===== src/rtl/alu_result_fifo_if.sv =====
// Handshake bundle between the ALU, the result FIFO and the result consumer.
// master = producer/consumer side, slave = FIFO side.
interface alu_result_fifo_if #(
  parameter int unsigned SIZE  = 2,
  parameter int unsigned DEPTH = 4
);
  localparam int unsigned RW = 2 * SIZE;
  localparam int unsigned CW = $clog2(DEPTH) + 1;

  logic          in_valid;
  logic          in_ready;
  logic [3:0]    in_command;
  logic          in_overflow;
  logic [RW-1:0] in_result;
  logic          out_valid;
  logic          out_ready;
  logic [3:0]    out_command;
  logic          out_overflow;
  logic          out_zero;
  logic [RW-1:0] out_result;
  logic [CW-1:0] count;
  logic          sticky_overflow;
  logic          clear_sticky;

  modport master (
    output in_valid, in_command, in_overflow, in_result, out_ready, clear_sticky,
    input  in_ready, out_valid, out_command, out_overflow, out_zero, out_result,
           count, sticky_overflow
  );

  modport slave (
    input  in_valid, in_command, in_overflow, in_result, out_ready, clear_sticky,
    output in_ready, out_valid, out_command, out_overflow, out_zero, out_result,
           count, sticky_overflow
  );
endinterface


===== src/rtl/alu_result_fifo.sv =====
// First-word-fall-through FIFO capturing ALU results with a per-entry zero flag
// and a sticky overflow status.
module alu_result_fifo #(
  parameter int unsigned SIZE  = 2,
  parameter int unsigned DEPTH = 4
) (
  input  logic            clk,
  input  logic            rst_n,
  alu_result_fifo_if.slave bus
);
  localparam int unsigned RW = 2 * SIZE;
  localparam int unsigned PW = $clog2(DEPTH);
  localparam int unsigned CW = PW + 1;

  typedef struct packed {
    logic [3:0]    cmd;
    logic          ovf;
    logic          zero;
    logic [RW-1:0] res;
  } entry_t;

  entry_t        mem_q [DEPTH];
  logic [PW-1:0] wptr_q, wptr_d;
  logic [PW-1:0] rptr_q, rptr_d;
  logic [CW-1:0] count_q, count_d;
  logic          sticky_q, sticky_d;
  logic          full, empty, push, pop;
  entry_t        head;

  // Handshake qualifiers use registered occupancy only, so in_ready never sees out_ready.
  assign full  = (count_q == CW'(DEPTH));
  assign empty = (count_q == '0);
  assign push  = bus.in_valid && !full;
  assign pop   = bus.out_ready && !empty;

  always_comb begin
    wptr_d   = push ? wptr_q + PW'(1) : wptr_q;
    rptr_d   = pop  ? rptr_q + PW'(1) : rptr_q;
    count_d  = count_q;
    if (push && !pop) count_d = count_q + CW'(1);
    if (pop && !push) count_d = count_q - CW'(1);
    sticky_d = sticky_q;
    if (bus.clear_sticky)           sticky_d = 1'b0;
    if (push && bus.in_overflow)    sticky_d = 1'b1;
  end

  always_ff @(posedge clk or negedge rst_n) begin
    if (!rst_n) begin
      wptr_q   <= '0;
      rptr_q   <= '0;
      count_q  <= '0;
      sticky_q <= 1'b0;
    end else begin
      wptr_q   <= wptr_d;
      rptr_q   <= rptr_d;
      count_q  <= count_d;
      sticky_q <= sticky_d;
    end
  end

  // Storage is not reset; count guards every read.
  always_ff @(posedge clk) begin
    if (push) begin
      mem_q[wptr_q] <= '{cmd:  bus.in_command,
                         ovf:  bus.in_overflow,
                         zero: (bus.in_result == '0),
                         res:  bus.in_result};
    end
  end

  always_comb begin
    head             = mem_q[rptr_q];
    bus.in_ready     = !full;
    bus.out_valid    = !empty;
    bus.count        = count_q;
    bus.sticky_overflow = sticky_q;
    bus.out_command  = '0;
    bus.out_overflow = 1'b0;
    bus.out_zero     = 1'b0;
    bus.out_result   = '0;
    if (!empty) begin
      bus.out_command  = head.cmd;
      bus.out_overflow = head.ovf;
      bus.out_zero     = head.zero;
      bus.out_result   = head.res;
    end
  end
endmodule


===== src/flat_wrapper.sv =====
// flat-port wrapper written by rule: the top's interface ports become plain ports
module alu_result_fifo_flat 
#(
  parameter int unsigned SIZE  = 2,
  parameter int unsigned DEPTH = 4
)
  (clk, rst_n, bus_in_valid, bus_in_command, bus_in_overflow, bus_in_result, bus_out_ready, bus_clear_sticky, bus_in_ready, bus_out_valid, bus_out_command, bus_out_overflow, bus_out_zero, bus_out_result, bus_count, bus_sticky_overflow);
  alu_result_fifo_if #(.SIZE(SIZE), .DEPTH(DEPTH)) bus_i ();
  input  logic clk;
  input  logic rst_n;
  input wire logic [$bits(bus_i.in_valid)-1:0] bus_in_valid;
  input wire logic [$bits(bus_i.in_command)-1:0] bus_in_command;
  input wire logic [$bits(bus_i.in_overflow)-1:0] bus_in_overflow;
  input wire logic [$bits(bus_i.in_result)-1:0] bus_in_result;
  input wire logic [$bits(bus_i.out_ready)-1:0] bus_out_ready;
  input wire logic [$bits(bus_i.clear_sticky)-1:0] bus_clear_sticky;
  output wire logic [$bits(bus_i.in_ready)-1:0] bus_in_ready;
  output wire logic [$bits(bus_i.out_valid)-1:0] bus_out_valid;
  output wire logic [$bits(bus_i.out_command)-1:0] bus_out_command;
  output wire logic [$bits(bus_i.out_overflow)-1:0] bus_out_overflow;
  output wire logic [$bits(bus_i.out_zero)-1:0] bus_out_zero;
  output wire logic [$bits(bus_i.out_result)-1:0] bus_out_result;
  output wire logic [$bits(bus_i.count)-1:0] bus_count;
  output wire logic [$bits(bus_i.sticky_overflow)-1:0] bus_sticky_overflow;
  assign bus_i.in_valid = bus_in_valid;
  assign bus_i.in_command = bus_in_command;
  assign bus_i.in_overflow = bus_in_overflow;
  assign bus_i.in_result = bus_in_result;
  assign bus_i.out_ready = bus_out_ready;
  assign bus_i.clear_sticky = bus_clear_sticky;
  assign bus_in_ready = bus_i.in_ready;
  assign bus_out_valid = bus_i.out_valid;
  assign bus_out_command = bus_i.out_command;
  assign bus_out_overflow = bus_i.out_overflow;
  assign bus_out_zero = bus_i.out_zero;
  assign bus_out_result = bus_i.out_result;
  assign bus_count = bus_i.count;
  assign bus_sticky_overflow = bus_i.sticky_overflow;
  alu_result_fifo #(.SIZE(SIZE), .DEPTH(DEPTH)) u_core (.clk(clk), .rst_n(rst_n), .bus(bus_i));
endmodule

===== config.mk =====
export PLATFORM = asap7
export DESIGN_NAME = alu_result_fifo_flat
export DESIGN_NICKNAME = d
export VERILOG_FILES = /design/src/rtl/alu_result_fifo_if.sv /design/src/rtl/alu_result_fifo.sv /design/src/flat_wrapper.sv
export SDC_FILE = /design/constraint.sdc
export NUM_CORES = 1
export LEC_CHECK = 0
export ABC_AREA = 0
export BUFFER_PORTS_ARGS = -buffer_cell BUFx2_ASAP7_75t_R
export CORE_ASPECT_RATIO = 0.9
export CORE_MARGIN = 1.5
export CORE_UTILIZATION = 35
export CORNER = BC
export CTS_BUF_LIST = BUFx2_ASAP7_75t_R
export CTS_CLUSTER_SIZE = 20
export DETAILED_ROUTE_END_ITERATION = 8
export HOLD_SLACK_MARGIN = 12.0
export REMOVE_ABC_BUFFERS = 1
export SYNTH_ARGS = -nofsm -noshare
export SYNTH_HDL_FRONTEND = slang
export SYNTH_SLANG_ARGS = --single-unit

===== constraint.sdc =====
# times in ps, capacitances in fF
create_clock -name clk -period 210 [get_ports clk]
set_input_delay 42 -clock clk [delete_from_list [all_inputs] [get_ports clk]]
set_output_delay 42 -clock clk [all_outputs]
set_load 5 [all_outputs]

Word-level counts from Yosys, hierarchy flattened. Memory sizes are Yosys's and may differ from the RTL's. Cells that the tools add are included.

Add/subtract/negate cells: 4. Multipliers: 0. Div/mod/pow operators: 0. $lt $le $gt $ge: 0. Eq/ne operators: 1. Shifts and indexed selects: 0. Multiplexer cells: 10. Bitwise gates (word level): 0. Reduce and logical (&&, ||, !) cells: 13.

Operators with widths (count): two-way mux 4 bit (2); two-way mux 1 bit (6); two-way mux 3 bit (2); logical AND 1 bit (5); adder 2 x 1 -> 2 bit, second input constant (2); zero test 1 bit (4); zero test 4 bit (1); nonzero test 2 bit (2); adder 3 x 1 -> 3 bit, second input constant (1); equality test 3 bit, second input constant (1); zero test 3 bit (1); subtractor 3 x 1 -> 3 bit, second input constant (1).

Register bits after elaboration: 8. Bits in latches: 0. Memory bits (writable): 40. ROM bits: 0. Output and inout port bits: 16. Logic and storage cells: 33. Memories: 1.

Memory list: u_core.mem_q (words 4, bits a word 10, rd ports 1, clocked after Yosys merged registers in 0, wr ports 1, line alu_result_fifo.sv:22) `entry_t mem_q [DEPTH];`.

Longest topological paths before layout.
Word-level depth: 7. Depth in mapped cells: 6. Mapped depth without buffers: 4.

Least setup slack after synthesis. OpenSTA, ideal clock, no wires.

Kind: reg2out. From: reg u_core.count_q[0] (netlist: u_core.bus.count[0]). To: out bus_out_command[0]. Arrival: 139.0 ps. Required time: 168.0 ps. Slack: 29.0 ps. Stages on the path, launching flop included: 6. Cells stage by stage: DFFASRHQNx1 -> BUFx6f -> AND2x4 -> NAND2x1 -> BUFx3 -> OA21x2.

Longest elaborated chain between the ends: 2.

Ends and longest elaborated chain: start, declared (line alu_result_fifo.sv:25) `logic [CW-1:0] count_q, count_d;`; start signal, assigned (line alu_result_fifo.sv:56) `count_q <= count_d;`; zero test 3 bit (line alu_result_fifo.sv:32) `assign empty = (count_q == '0);`; two-way mux 4 bit (line alu_result_fifo.sv:81) `if (!empty) begin`; end, declared (line flat_wrapper.sv:19) `output wire logic [$bits(bus_i.out_command)-1:0] bus_out_command;`.

No other way between the ends.

Final worst setup path.
From: reg u_core.rptr_q[0]. To: out bus_out_result[0].

Longest elaborated chain between the ends: 2.

Ends and longest elaborated chain: start, declared (line alu_result_fifo.sv:24) `logic [PW-1:0] rptr_q, rptr_d;`; start signal, assigned (line alu_result_fifo.sv:55) `rptr_q <= rptr_d;`; memory read (4 x 10 bit); two-way mux 4 bit (line alu_result_fifo.sv:81); end, declared (line flat_wrapper.sv:22) `output wire logic [$bits(bus_i.out_result)-1:0] bus_out_result;`.

No other way between the ends.

==> flow_metrics.tcl <==
set metrics [dict create \
    cts.sinks 48 \
    start_kind "flop" \
    yosysTopAreaCell "DFFHQNx1" \
    yosysSeqAreaShare_pct 42.71 \
    synth_top_area_share_pct 33.90 \
    cp_max_fo 5 \
    ant_nets 0 \
    powerDensity_nw_per_um2 56530 \
    fp-row-count 34 \
    crit_chain "BUFx6f, BUFx12f, NAND2x1, OA211x2, OA21x2, BUFx6f" \
    worstPathRequired_ps 168 \
    ys_ff_latch 48 \
    synthXorXnorAreaFrac_pct 1.864 \
    crit_arrival_ps 188 \
    fillCellCount 510 \
    overflow 0 \
    slew_headroom_pct 76.95 \
    setup_viol 10 \
    finalCoreUtilization_pct 42.47 \
    cp_slowest_cell "DFFASRHQNx1" \
    synthAdderAreaFrac_pct 0 \
    placedCellCount 356 \
    ir_drop_mv 14.71 \
    port_buffers 29 \
    max-cap-violations 0 \
    synthSimpleGateAreaFrac_pct 20.64 \
    firstDrtPassIters 3 \
    drt_wl_total_um 663 \
    path_common_cell "BUFx6f" \
    die_h_um 12.41 \
    worstMarginPinSlew_ps 73.77 \
    synth_compound_area_share_pct 25.00 \
    finalNonFillerCells 374 \
    start_util_pct 35.96 \
    period_share_pct 109.4 \
    ios 30 \
    drc_errors 0 \
    cts_buffers 5 \
    async_flop_share_pct 16.67 \
    synth_comb_area_leader "compound AO/OA/AOI/OAI gates" \
    fin_crit_ps 229.8 \
    tritoncts "built" \
    grtUsageTotal_pct 4.802 \
    rr_worst_depth 5 \
    vias 2273 \
    finClkSkew_ps 3.930 \
    ys_types 28 \
    worstHoldPathType "input pin to flop" \
    wl_per_cell_um 1.773 \
    gp_congestion 0.5028 \
    vias_per_cell 6.078 \
    maxSlewViolCount 0 \
    yosysMostFrequentCell "DFFHQNx1" \
    synth_ff_type "DFFHQNx1" \
    hold_depth 2 \
    synth_area_leaders "DFFHQNx1, DFFASRHQNx1, NAND2x1, OA211x2, OA21x2" \
    synth.top_cells.by_count "DFFHQNx1, NAND2x1, INVx1, AO21x1, OA211x2" \
    final_nets 319 \
    synth_area_um2 34.41 \
    cpPeakStageDelay_ps 47 \
    drt_iter0_markers 40 \
    clk_pin_slew_ps 33 \
    ys_warn_count 1 \
    cts_buffer_depth 2 \
    synth_cells 262 \
    max_freq_mhz 4352 \
    syn2layout_area_growth_pct 18.09 \
    violations "setup timing" \
    outcome "complete, but fails checks" \
    avgSynthCellArea_um2 0.1313 \
    htreeDepth 2 \
    drive_gt1_share_pct 40.52 \
    dieArea_um2 166.9 \
    grt_pass1_wl_mm 1.017 \
    path_class "flop to output port" \
    n_antenna_cell 0 \
    die_w_um 13.45 \
    rsz0062_at_grt "yes" \
    fin_ws_ps -19.78 \
    dp_hpwl_um 412.4 \
    hold_viol_final 0 \
    p_leak_uw 0.02409 \
    clock_latency_ps 42 \
    coreArea_um2 95.67 \
    endpoint_kind "output port" \
    grt_pass1_vias 2045 \
    grt_max_degree 21 \
    cts_root_buf "BUFx2" \
]
## cells in the final DEF, fill, tap and decap left out
cell type,instances
AOI22x1,1
DFFHQNx1,40
TIEHIx1,8
DFFASRHQNx1,8
AO211x2,1
AO21x1,23
AND3x1,12
NOR2x1,22
AOI21x1,1
XNOR2x2,4
INVx5,1
OA211x2,23
INVx3,1
OR2x4,1
BUFx12f,3
AND2x4,1
INVx2,3
BUFx2,28
NAND2x1,32
OR4x1,1
OA21x2,21
NAND2x2,5
AND2x2,2
INVx1,28
OR3x1,3
BUFx6f,14
AO32x1,2
BUFx3,7
AO21x2,9
OAI21x1,1
## power breakdown
group	internal (µW)	switching, µW
Sequential	640	115
Combinational	740	641
Clock	41.6	118
Total	1420	875
## cells by family (layout without fill, tap and decap cells)
kind of cell,Yosys count,in the layout
other,1,8
xor gates and xnor gates,4,4
DFF,48,48
and+or+nand+nor,78,79
buffers and inverters,49,85
AOI/OAI and AO/OA,82,82
## registers in the layout, summed over array words and instances (netlist names)
signal / cells
u_core.bus.count: 3
u_core.bus.sticky_overflow: 1
u_core.mem_q: 40
u_core.rptr_q: 2
u_core.wptr_q: 2
## routing by layer
| layer | track usage (%) | wire length [µm] | up-vias |
|---|---|---|---|
| M1 | - | - | 942 |
| M6 | 0 | 0 | 0 |
| M3 | 9.632 | 315 | 97 |
| M7 | 0 | 0 | - |
| M4 | 1.570 | 45 | 20 |
| M5 | 1.117 | 18 | 0 |
| M2 | 10.99 | 284 | 1214 |
## metrics by stage
stage / setup TNS (ps) / total power [µW] / hold WS [ps] / instance area (µm²) / worst slack (ps)
after floorplan: -324.7 / 1709 / 25.10 / 32.72 / -31.41
after CTS: -187.7 / 2296 / 13.42 / 40.27 / -19.46
final: -189.6 / 2297 / 13.95 / 40.63 / -19.78
after detailed placement: 0 / 1940 / 44.83 / 37.66 / 20.93
after global placement: 0 / 1937 / 44.60 / 37.66 / 22.03
after global routing: -252.5 / 2375 / 12.50 / 40.63 / -26.01
## final cells by class
type / instances / area, µm² / area share (%)
multi-input cells: 165 / 16.55 / 40.72
flip-flops and latches: 48 / 14.70 / 36.17
repair buffers: 47 / 5.118 / 12.59
well taps: 68 / 1.983 / 4.880
inverters: 30 / 1.341 / 3.301
clock buffers: 5 / 0.3645 / 0.8970
tie cells: 8 / 0.3499 / 0.8611
clock inverters: 3 / 0.2333 / 0.5741
## final timing paths
check / start / end / slack (ps)
worst max-delay path: u_core.rptr_q[0] / bus_out_result[0] / -20
worst min-delay path: bus_in_command[0] / u_core.mem_q[3][6] / 14
worst max register to register: u_core.bus.count[0] / u_core.mem_q[1][3] / 30
worst min register to register: u_core.mem_q[1][0] / u_core.mem_q[1][0] / 47
max in group asynchronous: rst_n / u_core.rptr_q[0] / 180
min in group asynchronous: rst_n / u_core.wptr_q[1] / 15
## worst max-delay path: cells and delay by family, from the launching register on
kind	cells	cell delay [ps]
and+or+nand+nor	1	6
buffers and inverters	3	48
DFF	1	47
AOI/OAI and AO/OA	2	44
## timing repair
item	in CTS	in global routing
endpoints found under the setup margin	11	12
endpoints found under the hold margin	9	3
setup buffers	1	1
cloned	3	1
pin swaps	4	3
hold buffers	3	1
gates resized for setup	44	1
Note: power is estimated with default switching activity, not from simulation.
